## src/rtl/wb_commit_queue_pkg.sv

```systemverilog
// Shared widths, control encodings and the commit record layout for the
// writeback retirement queue.
package wb_commit_queue_pkg;

  localparam int REG_W      = 64;
  localparam int REG_ADDR_W = 5;
  localparam int CSR_ADDR_W = 12;
  localparam int ADDR_W     = 64;
  localparam int CTRL_W     = 6;

  // Control value meaning "MEM/WB holds its contents this cycle".
  localparam logic [CTRL_W-1:0] CTRL_STATE_BLOCK   = 6'b000011;
  localparam logic [ADDR_W-1:0] INVALID_PC_DEFAULT = 64'h0;

  typedef struct packed {
    logic [ADDR_W-1:0]     pc;
    logic                  rd_wen;
    logic [REG_ADDR_W-1:0] rd_addr;
    logic [REG_W-1:0]      rd_data;
    logic                  csr_wen;
    logic [CSR_ADDR_W-1:0] csr_addr;
    logic [REG_W-1:0]      csr_data;
  } commit_rec_t;

  localparam int COMMIT_REC_W = $bits(commit_rec_t);

endpackage

```

## src/rtl/wb_commit_queue_fifo.sv

```systemverilog
// Synchronous FIFO holding commit records. A push is accepted when not full,
// or when full and a pop happens in the same cycle; pop_i is ignored when empty.
module commit_fifo #(
  parameter int WIDTH = 8,
  parameter int DEPTH = 4,
  localparam int AW = $clog2(DEPTH)
) (
  input  logic             clk,
  input  logic             rst,
  input  logic             push_i,
  input  logic             pop_i,
  input  logic [WIDTH-1:0] wdata_i,
  output logic [WIDTH-1:0] rdata_o,
  output logic [AW:0]      count_o,
  output logic             full_o,
  output logic             empty_o
);

  logic [WIDTH-1:0] mem_q [DEPTH];
  logic [WIDTH-1:0] mem_d [DEPTH];
  logic [AW-1:0]    head_q, head_d, tail_q, tail_d;
  logic [AW:0]      count_q, count_d;
  logic             do_push, do_pop;

  always_comb begin
    empty_o = (count_q == '0);
    full_o  = (count_q == (AW+1)'(DEPTH));
    count_o = count_q;
    rdata_o = mem_q[head_q];
    do_pop  = pop_i && !empty_o;
    do_push = push_i && (!full_o || do_pop);
    head_d  = head_q;
    tail_d  = tail_q;
    count_d = count_q;
    mem_d   = mem_q;
    if (do_push) begin
      mem_d[tail_q] = wdata_i;
      tail_d        = tail_q + AW'(1);
    end
    if (do_pop) head_d = head_q + AW'(1);
    case ({do_push, do_pop})
      2'b10:   count_d = count_q + (AW+1)'(1);
      2'b01:   count_d = count_q - (AW+1)'(1);
      default: count_d = count_q;
    endcase
  end

  always_ff @(posedge clk or negedge rst) begin
    if (!rst) begin
      head_q  <= '0;
      tail_q  <= '0;
      count_q <= '0;
    end else begin
      head_q  <= head_d;
      tail_q  <= tail_d;
      count_q <= count_d;
    end
  end

  // Storage needs no reset: it is only observed through a nonzero count.
  always_ff @(posedge clk) begin
    mem_q <= mem_d;
  end

endmodule

```

## src/rtl/wb_commit_queue.sv

```systemverilog
// Turns each freshly loaded WB-stage instruction into one commit record and
// offers the records over a valid/ready port (valid independent of ready).
module wb_commit_queue
  import wb_commit_queue_pkg::*;
#(
  parameter int                DEPTH      = 4,
  parameter logic [ADDR_W-1:0] INVALID_PC = INVALID_PC_DEFAULT
) (
  input  logic                  clk,
  input  logic                  rst,
  input  logic [ADDR_W-1:0]     wb_pc_i,
  input  logic                  wb_wreg_i,
  input  logic [REG_ADDR_W-1:0] wb_rd_addr_i,
  input  logic [REG_W-1:0]      wb_wdata_i,
  input  logic                  wb_csr_wreg_i,
  input  logic [CSR_ADDR_W-1:0] wb_csr_waddr_i,
  input  logic [REG_W-1:0]      wb_csr_wdata_i,
  input  logic [CTRL_W-1:0]     ctrl_signal_i,
  output logic                  commit_valid_o,
  input  logic                  commit_ready_i,
  output logic [ADDR_W-1:0]     commit_pc_o,
  output logic                  commit_rd_wen_o,
  output logic [REG_ADDR_W-1:0] commit_rd_addr_o,
  output logic [REG_W-1:0]      commit_rd_data_o,
  output logic                  commit_csr_wen_o,
  output logic [CSR_ADDR_W-1:0] commit_csr_addr_o,
  output logic [REG_W-1:0]      commit_csr_data_o,
  output logic                  full_o,
  output logic                  overflow_o,
  output logic [63:0]           retired_o
);

  localparam int AW = $clog2(DEPTH);

  logic              wb_new_q, wb_new_d;
  logic              overflow_q, overflow_d;
  logic [63:0]       retired_q, retired_d;
  logic              push, pop, fifo_full, fifo_empty;
  logic [AW:0]       fifo_count;
  logic [COMMIT_REC_W-1:0] head_bits;
  commit_rec_t       push_rec, head_rec, out_rec;

  always_comb begin
    // A non-Block control this cycle means MEM/WB reloads on the next edge.
    wb_new_d                = (ctrl_signal_i != CTRL_STATE_BLOCK);
    push                    = wb_new_q && (wb_pc_i != INVALID_PC);
    commit_valid_o          = !fifo_empty;
    pop                     = commit_valid_o && commit_ready_i;
    push_rec.pc             = wb_pc_i;
    push_rec.rd_wen         = wb_wreg_i && (wb_rd_addr_i != '0);
    push_rec.rd_addr        = wb_rd_addr_i;
    push_rec.rd_data        = wb_wdata_i;
    push_rec.csr_wen        = wb_csr_wreg_i;
    push_rec.csr_addr       = wb_csr_waddr_i;
    push_rec.csr_data       = wb_csr_wdata_i;
    overflow_d              = overflow_q || (push && fifo_full && !pop);
    retired_d               = retired_q + ((push && (!fifo_full || pop)) ? 64'd1 : 64'd0);
    head_rec                = head_bits;
    out_rec                 = commit_valid_o ? head_rec : '0;
    commit_pc_o             = out_rec.pc;
    commit_rd_wen_o         = out_rec.rd_wen;
    commit_rd_addr_o        = out_rec.rd_addr;
    commit_rd_data_o        = out_rec.rd_data;
    commit_csr_wen_o        = out_rec.csr_wen;
    commit_csr_addr_o       = out_rec.csr_addr;
    commit_csr_data_o       = out_rec.csr_data;
    full_o                  = fifo_count[AW];
    overflow_o              = overflow_q;
    retired_o               = retired_q;
  end

  always_ff @(posedge clk or negedge rst) begin
    if (!rst) begin
      wb_new_q   <= 1'b0;
      overflow_q <= 1'b0;
      retired_q  <= '0;
    end else begin
      wb_new_q   <= wb_new_d;
      overflow_q <= overflow_d;
      retired_q  <= retired_d;
    end
  end

  commit_fifo #(
    .WIDTH (COMMIT_REC_W),
    .DEPTH (DEPTH)
  ) u_fifo (
    .clk     (clk),
    .rst     (rst),
    .push_i  (push),
    .pop_i   (pop),
    .wdata_i (push_rec),
    .rdata_o (head_bits),
    .count_o (fifo_count),
    .full_o  (fifo_full),
    .empty_o (fifo_empty)
  );

endmodule
```

## config.mk

```make
export PLATFORM = asap7
export DESIGN_NAME = wb_commit_queue
export DESIGN_NICKNAME = d
export VERILOG_FILES = /design/src/rtl/wb_commit_queue_pkg.sv /design/src/rtl/wb_commit_queue_fifo.sv /design/src/rtl/wb_commit_queue.sv
export SDC_FILE = /design/constraint.sdc
export NUM_CORES = 1
export LEC_CHECK = 0
export ABC_AREA = 1
export BUFFER_PORTS_ARGS = -buffer_cell BUFx2_ASAP7_75t_R
export CAP_MARGIN = 0
export CELL_PAD_IN_SITES_DETAIL_PLACEMENT = 0
export CELL_PAD_IN_SITES_GLOBAL_PLACEMENT = 1
export CORE_ASPECT_RATIO = 0.6
export CORE_UTILIZATION = 48
export CORNER = TC
export CTS_CLUSTER_DIAMETER = 8
export CTS_CLUSTER_SIZE = 14
export DETAILED_ROUTE_END_ITERATION = 10
export PLACE_DENSITY = 0.84
export SYNTH_ARGS = -nofsm -noshare
export SYNTH_HDL_FRONTEND = slang
export SYNTH_SLANG_ARGS = --single-unit
```

## constraint.sdc

```tcl
# times in ps, capacitances in fF
create_clock -name clk -period 390 [get_ports clk]
set_clock_uncertainty 10 [all_clocks]
set_input_delay 19.5 -clock clk [delete_from_list [all_inputs] [get_ports clk]]
set_output_delay 19.5 -clock clk [all_outputs]
set_load 1 [all_outputs]
```

==> flow_metrics.py, run 1 <==
metrics = {
    "status": {
        "outcome": "finished with violations",
        "violations": "negative setup slack",
    },
    "setup_path": {
        "rr_worst_depth": 9,
        "endpoint_kind": "output port",
        "r2r-end": "u_fifo.mem_q[520]$_DFFE_PP_",
        "timing.rr.start": "u_fifo.count_o[1]$_DFFE_PN0P_",
        "start_kind": "flop",
        "crit_fanout": 66,
        "rrSetupSlack_ps": 8,
        "path_class": "flop to output port",
        "crit_required_ps": 361,
        "crit_arrival_ps": 362,
    },
    "sta": {
        "max_slew_margin_pct": 40.2,
        "final.setup.worst_slack_ps": -1.19,
        "rsz0062_at_grt": "yes",
        "hold_violations": 0,
        "tightest_slew_ps": 191,
        "setup_viol": 2,
        "fin_crit_sh_pct": 100,
        "period_needed_ps": 391,
        "fmax_mhz": 2560,
        "slew_violations": 0,
    },
    "clocking": {
        "cts_buffers": 75,
        "cts_tree": "done",
        "clock_sinks": 917,
        "cts_max_level": 3,
        "path_clk_slew_ps": 14,
        "cts_root_buf": "BUFx16f",
        "clockBufferDepth": 3,
        "clk_latency_ps": 95,
    },
    "floorplan": {
        "ios": 498,
        "die_x_um": 47.8,
        "rows": 101,
        "die_h_um": 29.5,
        "dieArea_um2": 1410,
        "start_util_pct": 48.4,
        "coreArea_um2": 1250,
    },
    "worst_hold_path": {
        "hold_end": "u_fifo.mem_q[480]$_DFFE_PP_",
        "whs_path_depth": 6,
        "hold_class": "input pin to flop",
        "min-delay-start": "wb_csr_wdata_i[58]",
    },
    "drt": {
        "m4_length_mm": 1.97,
        "dr_wl_m3_mm": 6.95,
        "routedWlPerCell_um": 2.50,
        "m2_length_mm": 6.31,
        "first_iter_violations": 852,
        "drcViolationCount": 0,
        "routed_wl_mm": 15.8,
        "vias": 48000,
        "first_pass_iters": 5,
        "ant_nets": 0,
        "routed_via_density": 7.60,
    },
    "power": {
        "p_per_area_nw_per_um2": 25400,
        "internal_power_w": 0.0128,
        "max-vdd-ir-drop_v": 0.0101,
        "swShare_pct": 34.2,
        "power_switching_w": 0.00666,
        "power_frac_comb_pct": 52.7,
        "seq_power_share_pct": 31.7,
        "pwr-share-clk_pct": 15.6,
        "p_leak_nw": 671,
    },
    "logic_synthesis": {
        "postSynthAreaPerCell_um2": 0.135,
        "synth.ff_latch_count": 917,
        "ys_seq_area_share_pct": 45.4,
        "synth-async-reset-ratio_pct": 7.96,
        "syn_area_um2": 603,
        "yosysTopAreaCell": "DFFHQNx1",
        "synthCells": 4452,
        "synth_area_leaders": "DFFHQNx1, OA21x2, NAND2x1",
        "yosys.area.top_type_share_pct": 40.8,
        "ys.warnings.count": 1,
        "synthFlopType": "DFFHQNx1",
        "ys_types": 30,
    },
    "placed_design": {
        "dp_hpwl_mm": 9.71,
        "dp_cells": 5135,
        "gp_congestion": 0.593,
        "preCtsSetupSlack_ps": 3.61,
        "io_buffers": 497,
    },
    "finish": {
        "drive_above_1_share_pct": 46.6,
        "fillers": 6015,
        "areaGrowthSynthToFinish_pct": 27.6,
        "n_antenna_cell": 0,
        "mostFrequentLayoutCells": "BUFx2, NAND2x1, AO21x1",
        "stdcell_count": 6308,
        "final_common_cell": "BUFx2",
        "fin_nets": 6258,
    },
    "global_route": {
        "grt_overflow_total": 0,
        "globalRouteTotalUtil_pct": 12.9,
        "grt_pass1_wl_mm": 23.5,
        "grt_max_degree": 86,
        "first_global_vias": 43400,
    },
    "flow_run": {
        "maxCapViolations": 0,
    },
}
==> through the flow <==
stage	hold WS, ps	area, µm²	util (%)	total power [W]	setup TNS (ps)
after floorplan	-11.7	606	-	0.0136	0
after global placement	42.1	645	51.8	0.0153	0
after detailed placement	41.8	645	51.8	0.0154	0
after CTS	0.0212	761	61.1	0.0192	-94.9
after global routing	7.52	770	61.8	0.0202	-456
final	10.7	770	61.8	0.0195	-1.46
==> Yosys cell counts, drive strengths merged, types with 4 or more instances <==
cell type and count:
AND5 5, OR3 4, AND2 19, NOR2 91
NAND2 893, OA21 845, AND4 24, OR4 12
DFFASRHQN 73, DFFHQN 844, NAND3 8, AO21 846
INV 99, XOR2 69, NOR3 5, BUF 349
AND3 49, AOI21 212
==> power groups by stage <==
| stage | Sequential (W) | Combinational (W) | Clock (W) |
|---|---|---|---|
| 6_report | 0.00619 | 0.0103 | 0.00304 |
| 3_3_place_gp | 0.00626 | 0.00908 | 0 |
| 2_1_floorplan | 0.00618 | 0.00742 | 0 |
| 5_1_grt | 0.00627 | 0.0108 | 0.00314 |
| 4_1_cts | 0.00618 | 0.00993 | 0.00305 |
| 3_5_place_dp | 0.00626 | 0.00913 | 0 |
==> critical path: stages, from the launching register on <==
cell	delay [ps]
DFFASRHQNx1	59
BUFx6f	28
BUFx16f	28
AO21x1	41
AO21x1	24
AOI21x1	18
BUFx3	24
==> routing by layer <==
layer / part of all wire, % / GRT usage, %
M7: 0 / 0
M6: 0.013 / 0
M3: 44 / 23.6
M2: 40 / 33.0
M5: 3.5 / 2.79
M4: 12 / 3.95
==> state kept, by name, indices dropped and copies added (netlist names) <==
| register | count |
|---|---|
| overflow_o | 1 |
| retired_o | 64 |
| u_fifo.count_o | 3 |
| u_fifo.head_q | 2 |
| u_fifo.mem_q | 844 |
| u_fifo.tail_q | 2 |
| wb_new_q | 1 |
==> worst max path at each step <==
stage | startpoint | slack, ps | end
2_1_floorplan | u_fifo.count_o[0]$_DFFE_PN0P_ | 41 | retired_o[61]$_DFF_PN0_
3_3_place_gp | wb_pc_i[54] | 4 | u_fifo.mem_q[794]$_DFFE_PP_
3_5_place_dp | wb_pc_i[54] | 4 | u_fifo.mem_q[793]$_DFFE_PP_
4_1_cts | u_fifo.head_q[1]$_DFFE_PN0P_ | -8 | commit_csr_addr_o[11]
5_1_grt | u_fifo.head_q[1]$_DFFE_PN0P_ | -8 | commit_pc_o[36]
6_report | u_fifo.head_q[0]$_DFFE_PN0P_ | -1 | commit_csr_addr_o[11]
==> final cells by class <==
class	instances	area [µm²]	share of cell area, %
Multi-Input combinational cell	3086	296	38.4
Timing Repair inverter	1	0.0875	0.0114
Clock inverter	4	1.33	0.172
Sequential cell	917	274	35.6
Tie cell	73	3.19	0.415
Clock buffer	90	34.0	4.42
Timing Repair Buffer	1785	149	19.4
Tap cell	253	7.38	0.959
Inverter	99	4.74	0.616
==> kinds of logic after synthesis <==
group	count (synthesis)	synth area share, %
xor gates and xnor gates	69	1.84
other	1	0.00725
AOI/OAI and AO/OA	1905	30.7
DFF	917	45.4
buffers and inverters	448	5.53
and+or+nand+nor	1112	16.5
==> what timing repair did <==
action,in CTS,in global routing
endpoints found under the setup margin,210,220
hold endpoints to repair,888,0
hold buffers,1034,0
setup buffers,7,10
resized for setup,93,149
pin swaps,23,62
gates cloned,7,22
Power figures use the tool's default switching activity.
==> run 2, diff against run 1 <==
- ABC_CLOCK_PERIOD_IN_PS: default -> 390
- PLACE_DENSITY: 0.84 -> 0.83
- RECOVER_POWER: default -> 50
- SYNTH_HIERARCHICAL: default -> 1
- SYNTH_MINIMUM_KEEP_SIZE: default -> 0
==> run 2 against run 1 <==
  * The flow still finishes with violations (negative setup slack)
  * Sequential power down 1%
  * Final cell count up 6.4%
  * Core utilization fell by 0.99 points
  * Synthesized cell count grew 10%
  * Wire length rose by 12%
  * Critical path type is now flop to flop
  * Cell area is 8.1% higher
  * First-iteration DRC count is 11% higher
  * Synthesized area grew 9.7%
  * Non-clock buffer count down 48
  * Fmax shrank 5.1%
==> flow_metrics.py, run 2 <==
metrics = {
    "sta": {
        "tns_ps": -3120,
        "fin_hold_ws_ps": 13.2,
        "period_needed_ps": 412,
        "fin_crit_sh_pct": 106,
        "rsz0062_at_grt": "yes",
        "final.setup.worst_slack_ps": -22.1,
        "setup_viol": 448,
        "slew_violations": 0,
        "hold_violations": 0,
        "tightest_slew_ps": 219,
        "max_slew_margin_pct": 31.6,
        "fmax_mhz": 2430,
    },
    "logic_synthesis": {
        "synth_most_common_cell": "AO21x1",
        "synthTopCellsByCount": "AO21x1, DFFHQNx1, NAND2x1",
        "ys_types": 35,
        "ys_seq_area_share_pct": 41.4,
        "synth_area_leaders": "DFFHQNx1, AO21x1, NAND2x1",
        "synth-async-reset-ratio_pct": 7.96,
        "ys.warnings.count": 33,
        "yosys.area.top_type_share_pct": 37.2,
        "synthFlopType": "DFFHQNx1",
        "synth.ff_latch_count": 917,
        "syn_area_um2": 661,
        "postSynthAreaPerCell_um2": 0.135,
        "yosysTopAreaCell": "DFFHQNx1",
        "synthCells": 4907,
    },
    "setup_path": {
        "crit_fanout": 31,
        "rrSetupSlack_ps": -22,
        "crit_required_ps": 454,
        "rr_worst_depth": 13,
        "crit_arrival_ps": 476,
        "timing.rr.start": "u_fifo/count_o[0]$_DFFE_PN0P_",
        "r2r-end": "u_fifo/mem_q[286]$_DFFE_PP_",
        "endpoint_kind": "flop",
        "worstSetupStartpoint": "u_fifo/count_o[0]$_DFFE_PN0P_",
        "path_class": "flop to flop",
        "start_kind": "flop",
    },
    "clocking": {
        "cts_root_buf": "BUFx16f",
        "cts_max_level": 3,
        "cts_tree": "done",
        "cts_buffers": 76,
        "clk_latency_ps": 94,
        "clockBufferDepth": 3,
        "clock_sinks": 917,
        "path_clk_slew_ps": 13,
    },
    "finish": {
        "fin_nets": 6647,
        "largest_reg_flops": 844,
        "final_common_cell": "BUFx2",
        "n_antenna_cell": 0,
        "areaGrowthSynthToFinish_pct": 25.9,
        "drive_above_1_share_pct": 46.0,
        "largest_register": "u_fifo/mem_q",
        "fin_util_pct": 60.8,
        "mostFrequentLayoutCells": "BUFx2, AO21x1, DFFHQNx1",
    },
    "drt": {
        "routed_via_density": 7.52,
        "first_iter_violations": 944,
        "first_pass_iters": 6,
        "ant_nets": 0,
        "routed_wl_mm": 17.6,
        "vias": 50500,
        "routedWlPerCell_um": 2.63,
        "drcViolationCount": 0,
    },
    "placed_design": {
        "gp_congestion": 0.569,
        "dp_hpwl_mm": 10.6,
        "io_buffers": 497,
    },
    "global_route": {
        "grt_max_degree": 91,
        "first_global_vias": 45900,
        "grt_overflow_total": 0,
        "grt_pass1_wl_mm": 25.7,
        "globalRouteTotalUtil_pct": 13.1,
    },
    "floorplan": {
        "die_h_um": 30.8,
        "coreArea_um2": 1370,
        "ios": 498,
        "dieArea_um2": 1530,
        "die_x_um": 49.9,
        "rows": 106,
        "start_util_pct": 48.3,
    },
    "power": {
        "p_per_area_nw_per_um2": 24800,
        "p_leak_nw": 731,
        "power.total_w": 0.0206,
        "max-vdd-ir-drop_v": 0.00879,
    },
    "flow_run": {
        "maxCapViolations": 0,
    },
    "status": {
        "violations": "negative setup slack",
        "outcome": "finished with violations",
    },
    "worst_hold_path": {
        "whs_path_depth": 7,
        "min-delay-start": "wb_csr_wdata_i[8]",
        "hold_class": "input pin to flop",
        "hold_end": "u_fifo/mem_q[219]$_DFFE_PP_",
    },
}
==> run 2: cell count changes after synthesis, moves of 168 or more <==
cell | previous run | this run
OA21x2 | 845 | 424
NAND2x2 | 2 | 383
NAND2x1 | 891 | 723
AND2x2 | 19 | 230
NOR2x1 | 91 | 297
AO21x1 | 846 | 1058
==> run 2: per-stage QoR <==
stage,worst slack [ps],area [µm²],std cells
detailed placement,-6.67,706,5627
finish,-22.1,832,6711
global placement,-6.55,706,5627
CTS,-21.1,825,6676
floorplan,25.8,664,4978
global route,-33.9,832,6711
==> run 2: power by group <==
part           leakage, nW  switching, W  internal [W]
sequential             204      0.000856       0.00524
combinational          469       0.00558       0.00586
clock                 57.6       0.00109       0.00202
total                  731       0.00753        0.0131
==> run 2: timing repair <==
| item | CTS | global route |
|---|---|---|
| endpoints found under the setup margin | 212 | 640 |
| hold endpoints to repair | 893 | 0 |
| resized for setup | 238 | 77 |
| cloned | 46 | 19 |
| hold buffers | 882 | 0 |
| pin swaps | 80 | 61 |
| setup buffers | 25 | 17 |
==> run 2: area by class of cell <==
type	instances	area, µm²
repair buffers	1737	155
multi-input cells	3515	351
flip-flops and latches	917	274
clock inverters	5	1.40
fillers	6484	537
clock buffers	91	34.8
repair inverters	6	0.787
inverters	101	4.84
well taps	266	7.76
tie cells	73	3.19
==> run 2: worst max path at each step <==
stage,end,slack [ps],depth (start not counted)
global route,commit_rd_data_o[24],-34,9
finish,u_fifo/mem_q[286]$_DFFE_PP_,-22,13
floorplan,retired_o[58]$_DFF_PN0_,26,9
global placement,u_fifo/mem_q[817]$_DFFE_PP_,-7,14
detailed placement,u_fifo/mem_q[787]$_DFFE_PP_,-7,15
CTS,commit_rd_data_o[28],-21,9
==> run 2: cell families after synthesis <==
group | after synthesis | share of synthesized area [%]
flip-flops | 917 | 41.4
AO/OA/AOI/OAI | 1697 | 24.3
other | 2 | 0.0132
AND/OR/NAND/NOR | 1750 | 27.0
XOR/XNOR | 68 | 1.66
buffers and inverters | 473 | 5.62
==> run 2: layer usage <==
layer / wire length, µm / vias to the layer above / global-route usage [%] / part of all wire (%)
M1: - / 19100 / - / -
M2: 7160 / 27600 / 33.2 / 41
M3: 8070 / 3253 / 25.3 / 46
M4: 1840 / 544 / 3.13 / 10
M5: 544 / 2 / 2.39 / 3.1
M6: 0 / 0 / 0 / 0
M7: 0 / - / 0 / 0
==> run 2: critical path, stage by stage (launching register included) <==
cell         delay (ps)
DFFASRHQNx1          68
NAND2x2              14
NOR2x1               19
BUFx2                26
NOR2x2               13
INVx1                17
AOI21x1              20
BUFx6f               25
BUFx6f               18
NAND3x2              20
BUFx6f               32
BUFx10               37
NOR2x1               24
AOI21x1              16
==> run 3, diff against run 2 <==
==> constraint.sdc (replaced) <==
# times in ps, capacitances in fF
create_clock -name clk -period 390 [get_ports clk]
set_clock_uncertainty 10 [all_clocks]
set_input_delay 39 -clock clk [delete_from_list [all_inputs] [get_ports clk]]
set_output_delay 39 -clock clk [all_outputs]
set_load 1 [all_outputs]
==> run 3 against run 2 <==
  * First-iteration DRC count decreased by 9.1%
  * Combinational power about the same
  * The flow finishes with violations (max-slew violations, negative setup slack)
  * Cell area fell by 2.3%
  * Global-route usage decreased by 0.43 points
  * Final cell count is 3.1% lower
  * Worst setup slack lost 13 ps
  * Hold slack gained 0.85 ps
  * Flip-flop and latch count unchanged
  * Die area did not move
  * Wire length down 3.3%
  * Non-clock buffer count decreased by 208
==> flow_metrics.py, run 3 (synthesis gave the netlist of run 2 again) <==
metrics = {
    "worst_hold_path": {
        "hold_class": "input pin to flop",
        "min-delay-start": "wb_pc_i[21]",
        "hold_end": "u_fifo/mem_q[379]$_DFFE_PP_",
        "whs_path_depth": 6,
    },
    "drt": {
        "routed_wl_mm": 17.0,
        "highest_layer": "M5",
        "m4_length_mm": 1.71,
        "m2_length_mm": 6.94,
        "ant_nets": 0,
        "drcViolationCount": 0,
        "first_iter_violations": 858,
        "dr_wl_m3_mm": 7.88,
        "first_pass_iters": 6,
        "vias": 49100,
        "routed_via_density": 7.55,
        "routedWlPerCell_um": 2.62,
    },
    "global_route": {
        "grt_max_degree": 151,
        "globalRouteTotalUtil_pct": 12.7,
        "grt_overflow_total": 0,
        "grt_pass1_wl_mm": 25.0,
        "first_global_vias": 44900,
    },
    "clocking": {
        "clock_sinks": 917,
        "cts_max_level": 3,
        "cts_root_buf": "BUFx16f",
        "clk_latency_ps": 97,
        "clockBufferDepth": 3,
        "path_clk_slew_ps": 15,
        "cts_tree": "done",
        "cts_buffers": 76,
    },
    "setup_path": {
        "crit_required_ps": 341,
        "path_class": "flop to output port",
        "timing.rr.start": "u_fifo/count_o[0]$_DFFE_PN0P_",
        "endpoint_kind": "output port",
        "rrSetupSlack_ps": -21,
        "r2r-end": "u_fifo/mem_q[334]$_DFFE_PP_",
        "start_kind": "flop",
        "rr_worst_depth": 12,
        "crit_fanout": 18,
        "crit_arrival_ps": 376,
    },
    "sta": {
        "period_needed_ps": 425,
        "rsz0062_at_grt": "yes",
        "slew_violations": 216,
        "fmax_mhz": 2350,
        "setup_viol": 589,
        "hold_violations": 0,
        "max_slew_margin_pct": -57.0,
        "tightest_slew_ps": 502,
        "fin_crit_sh_pct": 109,
        "final.setup.worst_slack_ps": -34.9,
    },
    "finish": {
        "n_antenna_cell": 0,
        "final_common_cell": "BUFx2",
        "areaGrowthSynthToFinish_pct": 22.9,
        "drive_above_1_share_pct": 44.0,
        "largest_reg_flops": 844,
        "largest_register": "u_fifo/mem_q",
        "mostFrequentLayoutCells": "BUFx2, AO21x1, DFFHQNx1",
        "fin_nets": 6435,
        "fin_util_pct": 59.4,
    },
    "placed_design": {
        "dp_hpwl_mm": 10.7,
        "gp_congestion": 0.567,
        "io_buffers": 497,
    },
    "power": {
        "p_per_area_nw_per_um2": 25000,
        "power.total_w": 0.0204,
        "p_leak_nw": 710,
        "power_frac_comb_pct": 55.0,
        "pwr-share-clk_pct": 15.1,
        "internal_power_w": 0.0129,
        "swShare_pct": 36.4,
        "max-vdd-ir-drop_v": 0.00872,
        "power_switching_w": 0.00741,
        "seq_power_share_pct": 29.9,
    },
    "flow_run": {
        "maxCapViolations": 0,
    },
    "floorplan": {
        "rows": 106,
        "die_x_um": 49.9,
        "dieArea_um2": 1530,
        "ios": 498,
        "coreArea_um2": 1370,
        "die_h_um": 30.8,
        "start_util_pct": 48.3,
    },
    "status": {
        "violations": "max-slew violations, negative setup slack",
        "outcome": "finished with violations",
    },
}
==> run 3: what timing repair did <==
action | in CTS | in global routing
pin swaps | 29 | 53
gates cloned | 25 | 22
hold buffers | 687 | 0
setup buffers | 20 | 8
endpoints found under the hold margin | 922 | 0
endpoints found under the setup margin | 215 | 594
==> run 3: metal layers <==
metal | track usage, % | vias to the layer above
M7 | 0 | -
M6 | 0 | 0
M5 | 2.34 | 0
M4 | 3.12 | 516
M3 | 24.6 | 3021
M2 | 31.9 | 26900
M1 | - | 18700
==> run 3: cell type report <==
cell class / count / area, µm²
multi-input combinational: 3515 / 350
timing repair buffer: 1529 / 138
timing repair inverter: 2 / 0.204
clock buffer: 91 / 34.1
inverter: 101 / 4.75
tie: 73 / 3.19
fill: 6719 / 556
sequential: 917 / 274
tap: 266 / 7.76
clock inverter: 7 / 1.43
==> run 3: power groups by stage <==
stage                     clock [W]  combinational [W]  sequential (W)
after floorplan                   0            0.00835         0.00607
after global placement            0             0.0103         0.00616
after detailed placement          0             0.0103         0.00617
after CTS                   0.00307             0.0109         0.00609
after global routing        0.00316             0.0116         0.00616
final                       0.00307             0.0112         0.00610
==> run 3: worst max-delay path, stage by stage (launching register included) <==
cell and delay (ps):
DFFASRHQNx1 59, BUFx10 33, INVx13 14, BUFx12f 38, AO21x1 25, AO21x1 24
NAND2x1 19, AND2x2 22, BUFx3 17
==> run 3: stage by stage <==
step                setup TNS, ps  hold WS (ps)  instance area, µm²  cells  setup WS, ps
floorplan                       0          7.84                 664   4978          25.8
global placement            -7517          41.5                 711   5643         -24.6
finish                      -6955          14.1                 813   6501         -34.9
global route               -19919          7.90                 813   6501         -50.4
CTS                         -6744         0.308                 807   6472         -38.3
detailed placement          -7438          42.1                 711   5643         -24.9
==> run 3: worst max path at each step <==
stage | slack (ps) | cells past startpoint | start | endpoint
after global placement | -25 | 15 | wb_pc_i[62] | u_fifo/mem_q[525]$_DFFE_PP_
after floorplan | 26 | 9 | u_fifo/count_o[2]$_DFFE_PN0P_ | retired_o[58]$_DFF_PN0_
after CTS | -38 | 10 | u_fifo/head_q[1]$_DFFE_PN0P_ | commit_csr_data_o[4]
final | -35 | 8 | u_fifo/head_q[0]$_DFFE_PN0P_ | commit_rd_data_o[59]
after global routing | -50 | 8 | u_fifo/head_q[0]$_DFFE_PN0P_ | commit_rd_data_o[42]
after detailed placement | -25 | 15 | wb_pc_i[62] | u_fifo/mem_q[505]$_DFFE_PP_
